## src/rtl/dmem_access_ctrl_pkg.sv

```systemverilog
// ----------------------------------------------------------------------------
// dmem_access_ctrl_pkg
// Shared definitions for the MEM-stage data memory sequencer.
//   state_e     : sequencer state encoding (IDLE/REQ/DONE/ERR)
//   OPC_*       : RV32I major opcodes as seen by the main control decoder;
//                 only lw asserts MemRead and only sw asserts MemWrite
//   is_load/is_store : decoder view of an opcode
// ----------------------------------------------------------------------------
package dmem_access_ctrl_pkg;

    typedef enum logic [1:0] {
        S_IDLE = 2'd0,
        S_REQ  = 2'd1,
        S_DONE = 2'd2,
        S_ERR  = 2'd3
    } state_e;

    localparam logic [6:0] OPC_RTYPE = 7'b0110011;
    localparam logic [6:0] OPC_ADDI  = 7'b0010011;
    localparam logic [6:0] OPC_LW    = 7'b0000011;
    localparam logic [6:0] OPC_SW    = 7'b0100011;
    localparam logic [6:0] OPC_BEQ   = 7'b1100011;

    function automatic logic is_load(input logic [6:0] opc);
        return opc == OPC_LW;
    endfunction

    function automatic logic is_store(input logic [6:0] opc);
        return opc == OPC_SW;
    endfunction

endpackage

```

## src/rtl/dmem_access_ctrl_if.sv

```systemverilog
// ----------------------------------------------------------------------------
// dmem_access_ctrl_if
// Request/acknowledge bus between the sequencer and the data memory.
//   mem_req_o   : request, held for the whole transaction
//   mem_we_o    : 1 = write, 0 = read
//   mem_addr_o  : latched address
//   mem_wdata_o : latched store data
//   mem_ack_i   : one-cycle completion from memory
//   mem_rdata_i : read data, valid with mem_ack_i
// Signal suffixes are from the sequencer's point of view.
// Modports: master = sequencer, slave = memory.
// ----------------------------------------------------------------------------
interface dmem_access_ctrl_if #(
    parameter int ADDR_W = 32,
    parameter int DATA_W = 32
);
    logic              mem_req_o;
    logic              mem_we_o;
    logic [ADDR_W-1:0] mem_addr_o;
    logic [DATA_W-1:0] mem_wdata_o;
    logic              mem_ack_i;
    logic [DATA_W-1:0] mem_rdata_i;

    modport master (
        output mem_req_o, mem_we_o, mem_addr_o, mem_wdata_o,
        input  mem_ack_i, mem_rdata_i
    );

    modport slave (
        input  mem_req_o, mem_we_o, mem_addr_o, mem_wdata_o,
        output mem_ack_i, mem_rdata_i
    );
endinterface

```

## src/rtl/dmem_access_ctrl_wait_counter.sv

```systemverilog
// ----------------------------------------------------------------------------
// dmem_access_ctrl_wait_counter
// 8-bit watchdog counter for the REQ state.
//   clk_i, rst_i : clock, synchronous active-high reset
//   clr_i        : clear to zero (takes priority over en_i)
//   en_i         : count this cycle
//   tc_o         : this enabled cycle is the MAX_WAIT-th counted cycle
// ----------------------------------------------------------------------------
module dmem_access_ctrl_wait_counter #(
    parameter int MAX_WAIT = 15
) (
    input  logic clk_i,
    input  logic rst_i,
    input  logic clr_i,
    input  logic en_i,
    output logic tc_o
);
    logic [7:0] cnt_q, cnt_d;

    always_comb begin
        cnt_d = cnt_q;
        if (clr_i)
            cnt_d = 8'd0;
        else if (en_i)
            cnt_d = cnt_q + 8'd1;
    end

    always_ff @(posedge clk_i) begin
        if (rst_i)
            cnt_q <= 8'd0;
        else
            cnt_q <= cnt_d;
    end

    // cnt_q holds the number of cycles already spent, so the current cycle
    // is number MAX_WAIT when cnt_q reaches MAX_WAIT-1.
    assign tc_o = en_i && (cnt_q == 8'(MAX_WAIT - 1));

endmodule

```

## src/rtl/dmem_access_ctrl.sv

```systemverilog
// ----------------------------------------------------------------------------
// dmem_access_ctrl
// MEM-stage sequencer for a variable-latency data memory. Launches one
// transaction per lw/sw, stalls the pipeline until it completes, returns
// load data, and flags a hung memory with a sticky watchdog error.
//   clk_i, rst_i          : clock, synchronous active-high reset
//   MemRead_i, MemWrite_i : MEM-stage instruction is lw / sw
//   addr_i, wdata_i       : effective address, store data
//   stall_o               : freeze front of pipeline, bubble MEM/WB
//   rdata_o, rdata_valid_o: load data and its one-cycle valid pulse
//   timeout_o             : sticky watchdog error
//   stall_cnt_o           : saturating count of stalled cycles
//   mem                   : memory bus (master side)
// ----------------------------------------------------------------------------
module dmem_access_ctrl
    import dmem_access_ctrl_pkg::*;
#(
    parameter int ADDR_W   = 32,
    parameter int DATA_W   = 32,
    parameter int MAX_WAIT = 15
) (
    input  logic              clk_i,
    input  logic              rst_i,
    input  logic              MemRead_i,
    input  logic              MemWrite_i,
    input  logic [ADDR_W-1:0] addr_i,
    input  logic [DATA_W-1:0] wdata_i,
    output logic              stall_o,
    output logic [DATA_W-1:0] rdata_o,
    output logic              rdata_valid_o,
    output logic              timeout_o,
    output logic [31:0]       stall_cnt_o,
    dmem_access_ctrl_if.master mem
);
    state_e            state_q, state_d;
    logic              we_q;
    logic [ADDR_W-1:0] addr_q;
    logic [DATA_W-1:0] wdata_q, rdata_q;
    logic [31:0]       stall_cnt_q;
    logic              launch;
    logic              tc;

    assign launch = MemRead_i | MemWrite_i;

    // Counter is held clear outside REQ, so it starts from zero on entry.
    dmem_access_ctrl_wait_counter #(.MAX_WAIT(MAX_WAIT)) u_wait (
        .clk_i (clk_i),
        .rst_i (rst_i),
        .clr_i (state_q != S_REQ),
        .en_i  (state_q == S_REQ),
        .tc_o  (tc)
    );

    always_ff @(posedge clk_i) begin
        if (rst_i)
            state_q <= S_IDLE;
        else
            state_q <= state_d;
    end

    always_comb begin
        state_d = state_q;
        case (state_q)
            S_IDLE: if (launch) state_d = S_REQ;
            // Ack is checked first so an ack on the last allowed cycle wins.
            S_REQ: begin
                if (mem.mem_ack_i)
                    state_d = S_DONE;
                else if (tc)
                    state_d = S_ERR;
            end
            S_DONE:  state_d = S_IDLE;
            S_ERR:   state_d = S_ERR;
            default: state_d = S_IDLE;
        endcase
    end

    // Outputs depend on state only, except the same-cycle stall in IDLE.
    always_comb begin
        stall_o       = 1'b0;
        mem.mem_req_o = 1'b0;
        rdata_valid_o = 1'b0;
        timeout_o     = 1'b0;
        case (state_q)
            S_IDLE: stall_o = launch;
            S_REQ: begin
                stall_o       = 1'b1;
                mem.mem_req_o = 1'b1;
            end
            S_DONE:  rdata_valid_o = ~we_q;
            S_ERR: begin
                stall_o   = 1'b1;
                timeout_o = 1'b1;
            end
            default: ;
        endcase
    end

    always_ff @(posedge clk_i) begin
        if (rst_i) begin
            we_q    <= 1'b0;
            addr_q  <= '0;
            wdata_q <= '0;
            rdata_q <= '0;
        end else begin
            if (state_q == S_IDLE && launch) begin
                addr_q  <= addr_i;
                wdata_q <= wdata_i;
                // Both strobes set is an illegal decode; treat it as a read.
                we_q    <= MemWrite_i & ~MemRead_i;
            end
            if (state_q == S_REQ && mem.mem_ack_i && !we_q)
                rdata_q <= mem.mem_rdata_i;
        end
    end

    always_ff @(posedge clk_i) begin
        if (rst_i)
            stall_cnt_q <= 32'd0;
        else if (stall_o && stall_cnt_q != 32'hFFFF_FFFF)
            stall_cnt_q <= stall_cnt_q + 32'd1;
    end

    assign mem.mem_we_o    = we_q;
    assign mem.mem_addr_o  = addr_q;
    assign mem.mem_wdata_o = wdata_q;
    assign rdata_o         = rdata_q;
    assign stall_cnt_o     = stall_cnt_q;

endmodule

```

## src/flat_wrapper.sv

```systemverilog
// flat-port wrapper written by rule: the top's interface ports become plain ports
module dmem_access_ctrl_flat import dmem_access_ctrl_pkg::*;
#(
    parameter int ADDR_W   = 32,
    parameter int DATA_W   = 32,
    parameter int MAX_WAIT = 15
)
  (clk_i, rst_i, MemRead_i, MemWrite_i, addr_i, wdata_i, stall_o, rdata_o, rdata_valid_o, timeout_o, stall_cnt_o, mem_mem_req_o, mem_mem_we_o, mem_mem_addr_o, mem_mem_wdata_o, mem_mem_ack_i, mem_mem_rdata_i);
  dmem_access_ctrl_if #(.ADDR_W(ADDR_W), .DATA_W(DATA_W)) mem_i ();
  input  logic clk_i;
  input  logic rst_i;
  input  logic MemRead_i;
  input  logic MemWrite_i;
  input  logic [ADDR_W-1:0] addr_i;
  input  logic [DATA_W-1:0] wdata_i;
  output logic stall_o;
  output logic [DATA_W-1:0] rdata_o;
  output logic rdata_valid_o;
  output logic timeout_o;
  output logic [31:0] stall_cnt_o;
  output wire logic [$bits(mem_i.mem_req_o)-1:0] mem_mem_req_o;
  output wire logic [$bits(mem_i.mem_we_o)-1:0] mem_mem_we_o;
  output wire logic [$bits(mem_i.mem_addr_o)-1:0] mem_mem_addr_o;
  output wire logic [$bits(mem_i.mem_wdata_o)-1:0] mem_mem_wdata_o;
  input wire logic [$bits(mem_i.mem_ack_i)-1:0] mem_mem_ack_i;
  input wire logic [$bits(mem_i.mem_rdata_i)-1:0] mem_mem_rdata_i;
  assign mem_mem_req_o = mem_i.mem_req_o;
  assign mem_mem_we_o = mem_i.mem_we_o;
  assign mem_mem_addr_o = mem_i.mem_addr_o;
  assign mem_mem_wdata_o = mem_i.mem_wdata_o;
  assign mem_i.mem_ack_i = mem_mem_ack_i;
  assign mem_i.mem_rdata_i = mem_mem_rdata_i;
  dmem_access_ctrl #(.ADDR_W(ADDR_W), .DATA_W(DATA_W), .MAX_WAIT(MAX_WAIT)) u_core (.clk_i(clk_i), .rst_i(rst_i), .MemRead_i(MemRead_i), .MemWrite_i(MemWrite_i), .addr_i(addr_i), .wdata_i(wdata_i), .stall_o(stall_o), .rdata_o(rdata_o), .rdata_valid_o(rdata_valid_o), .timeout_o(timeout_o), .stall_cnt_o(stall_cnt_o), .mem(mem_i));
endmodule
```

## config.mk

```make
export PLATFORM = asap7
export DESIGN_NAME = dmem_access_ctrl_flat
export DESIGN_NICKNAME = d
export VERILOG_FILES = /design/src/rtl/dmem_access_ctrl_pkg.sv /design/src/rtl/dmem_access_ctrl_if.sv /design/src/rtl/dmem_access_ctrl_wait_counter.sv /design/src/rtl/dmem_access_ctrl.sv /design/src/flat_wrapper.sv
export SDC_FILE = /design/constraint.sdc
export NUM_CORES = 1
export LEC_CHECK = 0
export BUFFER_PORTS_ARGS = -buffer_cell BUFx2_ASAP7_75t_R
export CAP_MARGIN = 25
export CORE_UTILIZATION = 57
export CORNER = BC
export CTS_BUF_LIST = BUFx2_ASAP7_75t_R
export DETAILED_ROUTE_END_ITERATION = 7
export GPL_TIMING_DRIVEN = 0
export PLACE_DENSITY = 0.89
export SYNTH_ARGS = -nofsm -noshare
export SYNTH_HDL_FRONTEND = slang
export SYNTH_HIERARCHICAL = 1
export SYNTH_MINIMUM_KEEP_SIZE = 0
export SYNTH_SLANG_ARGS = --single-unit
```

## constraint.sdc

```tcl
# times in ps, capacitances in fF
create_clock -name clk_i -period 340 [get_ports clk_i]
set_input_delay 17 -clock clk_i [delete_from_list [all_inputs] [get_ports clk_i]]
set_output_delay 17 -clock clk_i [all_outputs]
set_load 3 [all_outputs]
```

# Yosys cells after proc, flatten, opt, wreduce, memory -nomap -nowiden
# Index checks and enable logic that the tools add are counted.
[word_totals] ff_bits=139 inputBits=101 out_inout_bits=133 word_cells=39
[op_classes] n_addsub=2 n_eq_ne=8 n_mux=8 n_bitwise=4 reduce_logical=10
[ops] operator="$add 32x1->32 const B" n=1
[ops] operator="$ne 32x32->1 const B" n=1
[ops] operator="$add 8x1->8 const B" n=1
[ops] operator="$eq 8x4->1 const B" n=1
[ops] operator="$pmux 2 s4" n=1
[ops] operator="$mux 2" n=3
[ops] operator="$logic_and 1x1->1" n=5
[ops] operator="$eq 2x2->1 const B" n=2
[ops] operator="$ne 2x1->1 const B" n=2
[ops] operator="$reduce_or 2->1" n=2
[ops] operator="$mux 1" n=3
[ops] operator="$ne 3x2->1 const B" n=1
[ops] operator="$eq 2x1->1 const B" n=1
[ops] operator="$logic_not 2->1" n=1
[ops] operator="$not 1->1" n=2
[ops] operator="$pmux 1 s2" n=1
[ops] operator="$reduce_and 2->1" n=1
[ops] operator="$and 1x1->1" n=1
[ops] operator="$logic_not 1->1" n=1
[ops] operator="$or 1x1->1" n=1

# Depth between registers and ports, before layout
# Gate-level depths: netlist of the first run.
[logic_depth] ltp_word=5 ltp_mapped=8 ltp_nobuf=7

# Hierarchy
# Netlist of the first run, hierarchy kept.
[by_module_without_submodules] mod="dmem_access_ctrl" n_inst=1 cells_per_inst=634 area_per_inst_um2=80.671
[by_module_without_submodules] mod="dmem_access_ctrl_wait_counter" n_inst=1 cells_per_inst=37 area_per_inst_um2=5.263

# Worst setup path before layout of the first run
# OpenSTA, ideal clock, no wires.
[synth_path] path_kind="reg2reg" startpoint="register u_core.stall_cnt_q[1], in the netlist u_core/stall_cnt_o[1]" endpoint="register u_core.stall_cnt_q[31], in the netlist u_core/stall_cnt_o[31]" setup_time_ps=14.3 arrival_ps=213.9 required_time_ps=325.7 slack_ps=111.8 path_stages_with_launch=7 synth_period_minus_slack_ps=228.2 path_cell_list="DFFHQNx1 > OR5x2 > OR2x6 > OR4x1 > OR3x2 > OR5x1 > OAI21x1"
[synth_between] elab_chain_cells=2 elab_cells_between_ends=3 classes_between="add/sub: 1; eq/ne: 1; reduce/logical: 1"
[synth_lines] element="from (decl)" line_no="dmem_access_ctrl.sv:39" source="logic [31:0] stall_cnt_q;"
[synth_lines] element="from (signal assigned)" line_no="dmem_access_ctrl.sv:121" source="stall_cnt_q <= stall_cnt_q + 32'd1;"
[synth_lines] element="branches (longest 2 deep; another with $add 32x1->32)"
# Several ways; the timed one is not identified.
# A chain may end at the register's enable or synchronous reset.

# Worst setup path in the final report of the first run
[layout_path] startpoint="register u_core.stall_cnt_q[8], in the netlist u_core/stall_cnt_o[8]" endpoint="register u_core.stall_cnt_q[17], in the netlist u_core/stall_cnt_o[17]"
# The elaborated chain is that of the path after synthesis.

==> results of run 1 <==
-- kinds of logic (layout without fill, tap and decap cells) --
group | after synthesis | in the layout | share of synthesized area (%)
AOI/OAI and AO/OA | 165 | 165 | 21.5
xor gates and xnor gates | 6 | 6 | 1.12
buffers and inverters | 185 | 748 | 10.8
DFF | 139 | 139 | 47.2
and+or+nand+nor | 176 | 176 | 19.3
-- worst max-delay path: cells and delay by family (launching register included) --
family           cells  cell delay [ps]
flip-flops           1               56
AND/OR/NAND/NOR      6              183
-- Yosys cell counts, types with 4 or more instances --
master / count
OR4x1: 16
DFFHQNx1: 139
AND2x2: 7
BUFx2: 40
AND3x1: 18
AO21x1: 36
NAND2x1: 77
OR3x1: 12
INVx1: 144
OR5x1: 10
OA21x2: 5
OAI21x1: 10
OR3x2: 7
AOI21x1: 5
AOI211x1: 4
NOR2x1: 12
OA211x2: 102
-- timing repair --
| item | 4_1_cts | 5_1_grt |
|---|---|---|
| hold endpoints to repair | 112 | 44 |
| hold buffers | 207 | 91 |
| setup endpoints to repair | 0 | 0 |
| setup buffers | 0 | 0 |
-- cell usage in the layout (no fill, tap or decap), types with 4 or more instances in the layout --
master    count
AOI211x1      4
AND2x2        7
INVx1       144
DFFHQNx1    139
AOI21x1       5
BUFx2       588
AO21x1       36
AND3x1       18
OR3x1        12
OR5x1        10
OAI21x1      10
OR4x1        16
INVx2         8
OR3x2         7
OA211x2     102
NOR2x1       12
OA21x2        5
NAND2x1      77
-- worst paths after layout --
| check | slack [ps] | cells after the start | from | end |
|---|---|---|---|---|
| hold / removal | 8 | 5 | addr_i[1] | u_core/mem.mem_addr_o[1] |
| setup / recovery | 88 | 6 | u_core/stall_cnt_o[8] | u_core/stall_cnt_o[17] |
| hold reg to reg | 39 | 1 | u_core/stall_cnt_o[31] | u_core/stall_cnt_o[31] |
| setup reg to reg | 88 | 6 | u_core/stall_cnt_o[8] | u_core/stall_cnt_o[17] |
-- state kept, by name, indices dropped and copies added (netlist names) --
register                cells
u_core/mem.mem_wdata_o     32
u_core/mem.mem_addr_o      32
u_core/stall_cnt_o         32
u_core/mem.mem_we_o         1
u_core/u_wait/cnt_q         8
u_core/rdata_o             32
u_core/state_q              2
-- layer usage --
metal / part of all wire, % / wire, um / global-route usage, %
M6: 0 / 0 / 0
M5: 5.8 / 173 / 5.92
M7: 0 / 0 / 0
M2: 29 / 867 / 30.6
M4: 12 / 356 / 5.68
M3: 53 / 1570 / 32.6
-- area by class of cell --
cell class | count | area share, %
sequential | 139 | 31.3
timing repair buffer | 531 | 29.9
multi-input combinational | 347 | 27.9
inverter | 144 | 4.86
buffer | 41 | 2.33
tap | 90 | 2.03
clock buffer | 17 | 0.957
clock inverter | 15 | 0.810
-- metrics by stage --
| stage | power (mW) | util, % | setup WS [ps] | hold WS [ps] |
|---|---|---|---|---|
| final | 1.47 | 87.4 | 87.8 | 8.33 |
| after global routing | 1.49 | 87.4 | 82.8 | 2.46 |
| after CTS | 1.40 | 82.9 | 95.8 | -25.3 |
| after detailed placement | 1.03 | 71.2 | 97.0 | 38.3 |
| after global placement | 1.03 | 71.2 | 97.4 | 37.9 |
| after floorplan | 0.934 | - | 112 | 20.6 |
-- report_power, final --
group	leakage, nW	switching (mW)	internal [mW]	total, mW
combinational	54.8	0.201	0.220	0.421
sequential	22.5	0.0326	0.676	0.708
clock	1.42	0.248	0.0881	0.337
total	78.8	0.483	0.984	1.47
==> summary.md, run 1 <==
| Metric | Value |
|---|---|
| Pwr per Cell Area | `~11000 mW/mm2` |
| Placed insts | `994` |
| Die height | `14.3 um` |
| Drt first pass iters | `4` |
| Total CTS buffers | `17` |
| First-pass GRT wire length | `4.04 mm` |
| Core Region | `roughly 150 um2` |
| Fmax | `approximately 4000 MHz` |
| Antenna diode count | `0` |
| Element type at the critical path end | `flop` |
| Initial core utilization | `between 50% and 60%` |
| Syn-to-layout area delta | `50.8%` |
| Top post-synthesis cells by area | `DFFHQNx1 (47%), OA211x2 (14%), NAND2x1 (7.8%)` |
| Resize count post-CTS | `0` |
| Antenna Nets Post-Route | `0` |
| Register Area | `40.5 um2` |
| Element type at the critical path start | `flop` |
| Leading area contributor after synthesis | `DFFHQNx1` |
| Via/cell ratio | `6.85` |
| Distinct cells, synth | `32` |
| Final Hold Vio Count | `0` |
| Critical path cell sequence | `OR4x1, OR4x1, NOR3x1, OR3x2, OR5x1, AND3x1` |
| Final wirelength | `between 2 and 3 mm` |
| Total number of H-tree levels | `4` |
| Setup Skew | `6.07 ps` |
| Max Cap Viol | `0` |
| Share of cells above drive strength 1 | `60.3%` |
| Total GRT Usage | `about 15%` |
| Row count | `45` |
| CTS max path bufs | `2` |
| Fill cells | `between 500 and 600` |
| Post-synth top area share | `between 40% and 50%` |
| Yosys warning total | `34` |
| Post-Syn Nets | `around 770` |
| Die ar. | `roughly 200 um2` |
| Crit path DAT | `approximately 300 ps` |
| Mapped Area | `85.9 um2` |
| WS Path Type | `flop to flop` |
| Clock Pin Slew Worst Setup and Hold Paths | `approximately 30 ps` |
| Synthesized area per cell | `approximately 0.13 um2` |
| Crit path top cell by count | `OR4x1` |
| Initial DRC count | `245` |
| Crit path required time | `391 ps` |
| # port buffers | `between 200 and 250` |
| DR WL/cell | `roughly 2.2 um` |
| Minimum clock period | `approximately 250 ps` |
| RSZ-0062 raised after global routing | `false` |
| Asr flop ratio synth | `0%` |
| TritonCTS Sinks | `around 140` |
| GPL Wtd Cong | `roughly 0.57` |
| Io pins | `between 200 and 250` |
| Gate Count Post-Synth | `671` |
| Main synth FF type | `DFFHQNx1` |
| Total gr overflow | `0` |
| Root Driver | `BUFx2` |
| Area of the multi-input gates | `around 36 um2` |
| Pleak | `around 79 nW` |
| Vias in the first global route | `8071` |
| Final worst-path cycle share | `74.2%` |
| Headroom to the max-slew limit | `a little under nine tenths` |
| Hpwl dp | `approximately 1.6 mm` |
| Nets | `roughly 1300` |
| Area after DPL | `106 um2` |
| DRC Markers | `0` |
| Final Slew Violations | `0` |
| Sequential area share after synthesis | `between 40% and 50%` |
| CP max FO | `8` |
| Largest net degree at the start of global routing | `17` |
| Worst min path class | `input pin to flop` |
| Layout Cells excl Fill | `between 1000 and 1500` |
| Fin area | `130 um2` |
| Final setup vio count | `0` |
| Flops & latches, synth | `139` |
| Skew-Pair Late Insertion Delay | `62 ps` |
| TritonCTS clock tree | `done` |
| Worst stage delay on the critical path | `around 56 ps` |
| Slowest CP cell | `DFFHQNx1` |
| Die width | `14.3 um` |
| Final setup TNS | `0 ps` |
| VDD IR max | `between 3000 and 4000 uV` |
| Slew at the pin with the worst max-slew slack | `46.6 ps` |
| Total number of vias | `around 9100` |
| Status | `completed` |
No activity file was read; power rests on OpenSTA's default activity.
==> run 2: changes to the inputs <==
--- a/config.mk
+++ b/config.mk
@@ -7,12 +7,12 @@
 export LEC_CHECK = 0
 export BUFFER_PORTS_ARGS = -buffer_cell BUFx2_ASAP7_75t_R
 export CAP_MARGIN = 25
-export CORE_UTILIZATION = 57
+export CORE_UTILIZATION = 48
 export CORNER = BC
 export CTS_BUF_LIST = BUFx2_ASAP7_75t_R
 export DETAILED_ROUTE_END_ITERATION = 7
 export GPL_TIMING_DRIVEN = 0
-export PLACE_DENSITY = 0.89
+export PLACE_DENSITY = 0.8
 export SYNTH_ARGS = -nofsm -noshare
 export SYNTH_HDL_FRONTEND = slang
 export SYNTH_HIERARCHICAL = 1
==> constraint.sdc (replaced) <==
# times in ps, capacitances in fF
create_clock -name clk_i -period 230 [get_ports clk_i]
set_input_delay 11.5 -clock clk_i [delete_from_list [all_inputs] [get_ports clk_i]]
set_output_delay 11.5 -clock clk_i [all_outputs]
set_load 3 [all_outputs]
==> run 2 against run 1 <==
Net effect: critical path depth did not move; sequential share of layout area fell by 0.70 points; clock skew fell by 1.1 ps; combinational power rose by 48%; core utilization fell by 12 points; fmax rose by 11%; sequential power rose by 47%; clock-buffer cell count rose by 4; power rose by 48%; wire length fell by 9.2%; first-iteration DRC count rose by 8.2%; flip-flop and latch count did not move; highest routed layer unchanged.
==> summary.md, run 2 (synthesis results as in run 1) <==
| Metric | Value |
|---|---|
| Status | `completed` |
| Max Cap Viol | `0` |
| Initial DRC count | `between 200 and 300` |
| Worst Setup SP | `u_core/stall_cnt_o[11]` |
| Layout Cells excl Fill | `around 1400` |
| VDD IR max | `around 6500 uV` |
| Total number of vias | `just under 9000` |
| Element type at the critical path start | `flop` |
| Final core occ | `roughly three quarters` |
| Antenna diode count | `0` |
| Largest net degree at the start of global routing | `17` |
| Uppermost layer routed | `M5` |
| Skew-Pair Late Insertion Delay | `59 ps` |
| Core Region | `176 um2` |
| Total gr overflow | `0` |
| Wire length on M2 | `approximately 860 um` |
| WL M3 | `~1.4 mm` |
| Total CTS buffers | `17` |
| Hpwl dp | `around 1.6 mm` |
| Flop pwr share | `between 40% and 50%` |
| Most frequent cells in the layout | `BUFx2 (605), INVx1 (144), DFFHQNx1 (133), OA211x2 (102), NAND2x1 (77)` |
| Min Hold Slack | `about 5.3 ps` |
| Final worst slack | `2.64 ps` |
| Fmax | `approximately 4400 MHz` |
| R2R Setup Slk | `roughly 2.6 ps` |
| Dpl ws | `-12.3 ps` |
| Slowest CP cell | `DFFHQNx1` |
| Worst path depth | `6` |
| Nets | `between 1000 and 1500` |
| Setup Skew | `between 4 and 5 ps` |
| Antenna Nets Post-Route | `0` |
| Int Power | `between 1 and 1.5 mW` |
| Total GRT Usage | `12.4%` |
| Die height | `15.4 um` |
| Placed insts | `roughly 1000` |
| Headroom to the max-slew limit | `roughly 86%` |
| CP max FO | `6` |
| Critical path cell sequence | `OR4x2, OR4x1, OA211x2, AND3x1, XNOR2x2, AND2x2` |
| Vias in the first global route | `a little under 8000` |
| Element type at the critical path end | `flop` |
| TritonCTS Sinks | `139` |
| Clk pwr share | `23.2%` |
| Worst stage delay on the critical path | `around 49 ps` |
| WS Path Type | `flop to flop` |
| Total number of H-tree levels | `4` |
| Share of cells above drive strength 1 | `approximately three fifths` |
| Worst min path class | `input pin to flop` |
| Fin area | `133 um2` |
| R2r endpoint | `u_core/stall_cnt_o[29]` |
| First-pass GRT wire length | `about 3.7 mm` |
| HP Start | `addr_i[23]` |
| WP buf/inv | `0` |
| Area after DPL | `between 100 and 150 um2` |
| Pwr per Cell Area | `about 16000 mW/mm2` |
| Delay-heaviest family, CP | `simple AND/OR/NAND/NOR gates` |
| Final worst-path cycle share | `98.9%` |
| GPL Wtd Cong | `around 0.57` |
| Clock Pin Slew Worst Setup and Hold Paths | `29 ps` |
| Final wirelength | `between 2 and 3 mm` |
| DRC Markers | `0` |
| Hold Path Cell Cnt | `5` |
| Overall power | `2.17 mW` |
| Drt first pass iters | `4` |
| Pleak | `about 83 nW` |
| Final Slew Violations | `0` |
| Root Driver | `BUFx2` |
| Crit path DAT | `about 280 ps` |
| Slew at the pin with the worst max-slew slack | `approximately 46 ps` |
| Final setup TNS | `0 ps` |
| Hold Path End | `u_core/mem.mem_addr_o[23]` |
| DR WL/cell | `1.97 um` |
| Wire length on M4 | `slightly below 300 um` |
| Final setup vio count | `0` |
| Die width | `15.4 um` |
| Switch share | `31.7%` |
| Via/cell ratio | `6.43` |
| # port buffers | `233` |
| Crit path required time | `around 280 ps` |
| Die ar. | `237 um2` |
| Final Hold Vio Count | `0` |
| TritonCTS clock tree | `done` |
| Row count | `49` |
| Minimum clock period | `roughly 230 ps` |
| Switch Pwr | `0.687 mW` |
| Comb pwr share | `between 20 and 30%` |
| Worst reg2reg path startpoint | `u_core/stall_cnt_o[11]` |
| Initial core utilization | `about half` |
| Syn-to-layout area delta | `54.5%` |
| Commonest non-fill, non-tap cell in the layout | `BUFx2` |
| R2R cell count | `6` |
| CTS max path bufs | `2` |
| Io pins | `approximately 230` |
[run 2: repair_timing]
| item | 4_1_cts | 5_1_grt |
|---|---|---|
| pin swaps | 3 | 7 |
| endpoints found under the setup margin | 12 | 9 |
| hold buffers | 210 | 101 |
| gates resized for setup | 7 | 0 |
| hold endpoints to repair | 114 | 57 |
| setup buffers | 13 | 8 |
[run 2: how the worst max path moves through the flow]
stage                                         to
after floorplan           u_core/stall_cnt_o[31]
after global placement    u_core/stall_cnt_o[17]
after detailed placement  u_core/stall_cnt_o[17]
after CTS                 u_core/stall_cnt_o[17]
after global routing      u_core/stall_cnt_o[29]
final                     u_core/stall_cnt_o[29]
[run 2: worst reg2reg max path, delay by kind of cell, from the launching register on]
family,cells,stage delay (ps)
XOR/XNOR,1,22
flip-flops,1,49
AND/OR/NAND/NOR,4,114
AO/OA/AOI/OAI,1,36
[run 2: layout make-up]
cell class | count | area (um2)
Buffer | 41 | 3.02
Clock buffer | 21 | 1.53
Clock inverter | 11 | 0.889
Fill cell | 823 | 43.7
Inverter | 144 | 6.30
Multi-Input combinational cell | 347 | 36.1
Sequential cell | 139 | 40.6
Tap cell | 98 | 2.86
Timing Repair Buffer | 565 | 41.5
[run 2: metal layers]
layer	GRT usage, %	vias up
M6	0	0
M2	26.0	4522
M5	5.37	0
M7	0	-
M1	-	3400
M3	25.3	698
M4	3.80	160
[run 2: power by group through the flow]
stage | sequential [mW] | combinational (mW) | clock (mW)
after CTS | 1.04 | 0.558 | 0.504
final | 1.04 | 0.621 | 0.503
after global placement | 1.07 | 0.450 | 0
after detailed placement | 1.07 | 0.453 | 0
after global routing | 1.05 | 0.642 | 0.533
after floorplan | 1.07 | 0.310 | 0
==> run 3: changes to the inputs <==
--- a/config.mk
+++ b/config.mk
@@ -7,12 +7,11 @@
 export LEC_CHECK = 0
 export BUFFER_PORTS_ARGS = -buffer_cell BUFx2_ASAP7_75t_R
 export CAP_MARGIN = 25
-export CORE_UTILIZATION = 48
+export CORE_UTILIZATION = 36
 export CORNER = BC
 export CTS_BUF_LIST = BUFx2_ASAP7_75t_R
 export DETAILED_ROUTE_END_ITERATION = 7
 export GPL_TIMING_DRIVEN = 0
-export PLACE_DENSITY = 0.8
 export SYNTH_ARGS = -nofsm -noshare
 export SYNTH_HDL_FRONTEND = slang
 export SYNTH_HIERARCHICAL = 1
==> constraint.sdc (replaced) <==
# times in ps, capacitances in fF
create_clock -name clk_i -period 290 [get_ports clk_i]
set_input_delay 14.5 -clock clk_i [delete_from_list [all_inputs] [get_ports clk_i]]
set_output_delay 14.5 -clock clk_i [all_outputs]
set_load 3 [all_outputs]
==> run 3 against run 2 <==
Net effect: final cell count down 1.5%; combinational power down 24%; sequential share of layout area up 0.46 points; core utilization down 19 points; register-to-register slack better by 40 ps; power down 21%; design area down 1.7%; highest routed layer unchanged; critical path depth unchanged; hold slack better by 0.62 ps; wire length down 11%.
==> summary.md, run 3 (synthesis results as in run 1) <==
| Metric | Value |
|---|---|
| Final wirelength | `2.41 mm` |
| Nets | `approximately 1300` |
| Crit path required time | `around 340 ps` |
| Hold bufs inserted after CTS | `between 200 and 250` |
| CP max FO | `8` |
| DRC Markers | `0` |
| WS Path Type | `flop to flop` |
| Overall power | `between 1.5 and 2 mW` |
| Via/cell ratio | `between 6 and 7` |
| Largest net degree at the start of global routing | `17` |
| Setup Skew | `6.16 ps` |
| Worst min path class | `input pin to flop` |
| Die ar. | `305 um2` |
| CTS max path bufs | `2` |
| Critical path cell sequence | `OR4x1, OR4x1, NOR3x1, OR3x2, OR5x1, AND3x1` |
| Crit path top cell by count | `OR4x1` |
| Initial DRC count | `160` |
| Wire length on M4 | `approximately 230 um` |
| Drt first pass iters | `3` |
| Fmax | `4040 MHz` |
| Total number of vias | `slightly above 8000` |
| Commonest non-fill, non-tap cell in the layout | `BUFx2` |
| Wire length on M2 | `931 um` |
| Status | `completed` |
| Worst reg2reg path startpoint | `u_core/stall_cnt_o[8]` |
| Io pins | `approximately 230` |
| Total CTS buffers | `17` |
| Crit path DAT | `~300 ps` |
| RSZ-0062 raised after global routing | `false` |
| Antenna diode count | `0` |
| Final worst-path cycle share | `between 80% and 90%` |
| WP buf/inv | `0` |
| R2R Setup Slk | `42 ps` |
| Total gr overflow | `0` |
| Root Driver | `BUFx2` |
| Slowest CP cell | `DFFHQNx1` |
| Skew-Pair Late Insertion Delay | `61 ps` |
| Initial core utilization | `about 37%` |
| HP Start | `mem_mem_ack_i` |
| R2r endpoint | `u_core/stall_cnt_o[17]` |
| Slew at the pin with the worst max-slew slack | `roughly 45 ps` |
| Setup bufs post-CTS | `0` |
| Clock Pin Slew Worst Setup and Hold Paths | `between 30 and 40 ps` |
| VDD IR max | `about 4700 uV` |
| Max Cap Viol | `0` |
| WL M3 | `1.12 mm` |
| Minimum clock period | `around 250 ps` |
| Min Hold Slack | `5.92 ps` |
| Dpl ws | `between 40 and 50 ps` |
| Final setup TNS | `0 ps` |
| Element type at the critical path start | `flop` |
| R2R cell count | `6` |
| Final Hold Vio Count | `0` |
| Headroom to the max-slew limit | `85.9%` |
| Pleak | `a little under 80 nW` |
| Core Region | `233 um2` |
| Hold Path End | `u_core/state_q[1]` |
| Final worst slack | `42.3 ps` |
| TritonCTS Sinks | `around 140` |
| Die width | `~17 um` |
| Antenna Nets Post-Route | `0` |
| Worst stage delay on the critical path | `55 ps` |
| GPL Wtd Cong | `around 0.57` |
| Row count | `56` |
| TritonCTS clock tree | `done` |
| Final Slew Violations | `0` |
| Vias in the first global route | `7461` |
| Most frequent cells in the layout | `BUFx2 (588), INVx1 (144), DFFHQNx1 (139), OA211x2 (102), NAND2x1 (77)` |
| Worst Setup SP | `u_core/stall_cnt_o[8]` |
| Pwr per Cell Area | `about 13000 mW/mm2` |
| Resize count post-CTS | `0` |
| Hold Path Cell Cnt | `5` |
| Syn-to-layout area delta | `51.9%` |
| Placed insts | `approximately 1000` |
| Element type at the critical path end | `flop` |
| First-pass GRT wire length | `~3.6 mm` |
| Die height | `17.5 um` |
| DR WL/cell | `1.79 um` |
| # port buffers | `around 230` |
| Share of cells above drive strength 1 | `between 60% and 70%` |
| Final setup vio count | `0` |
| Layout Cells excl Fill | `roughly 1300` |
| Total GRT Usage | `a little under a tenth` |
| Delay-heaviest family, CP | `simple AND/OR/NAND/NOR gates` |
| Total number of H-tree levels | `4` |
| Hpwl dp | `1.69 mm` |
## run 3: cell count changes in the layout (fill, tap and decap cells not counted), sizes merged
cell and delta:
BUF -38, INV +2, CKINVDC +1
## run 3: power by group
group | switching, mW | total (mW) | internal [mW]
clock | 0.298 | 0.409 | 0.111
sequential | 0.0326 | 0.825 | 0.792
combinational | 0.217 | 0.474 | 0.258
total | 0.547 | 1.71 | 1.16
## run 3: worst max path at each step
stage                                        end  slack, ps  cells after the start
final                     u_core/stall_cnt_o[17]         42                      6
after CTS                 u_core/stall_cnt_o[17]         41                      6
after global placement    u_core/stall_cnt_o[17]         46                      6
after floorplan           u_core/stall_cnt_o[31]         62                      6
after detailed placement  u_core/stall_cnt_o[17]         45                      6
after global routing      u_core/stall_cnt_o[17]         36                      6
## run 3: metrics by stage
stage,instance area (um2),utilization (%)
after global routing,131,56.1
after detailed placement,106,45.6
after CTS,124,53.4
after floorplan,85.9,-
final,131,56.1
after global placement,106,45.6
## run 3: metal layers
metal	track usage (%)	vias to the layer above	share of wire (%)
M7	0	-	0
M6	0	0	0
M5	4.16	0	5.2
M4	3.14	146	9.6
M3	17.2	486	46
M2	20.6	4182	39
M1	-	3331	-
## run 3: cell type report
| type | instances | area, um2 |
|---|---|---|
| timing repair buffer | 531 | 38.7 |
| multi-input combinational | 347 | 36.1 |
| clock buffer | 17 | 1.24 |
| fill | 1296 | 102 |
| buffer | 41 | 3.02 |
| inverter | 144 | 6.30 |
| sequential | 139 | 40.5 |
| tap | 112 | 3.27 |
| clock inverter | 14 | 1.41 |
## run 3: tightest hold or removal path, stage by stage
cell	delay [ps]
BUFx2	10
BUFx2	13
BUFx2	13
OR3x1	19
AND3x1	12
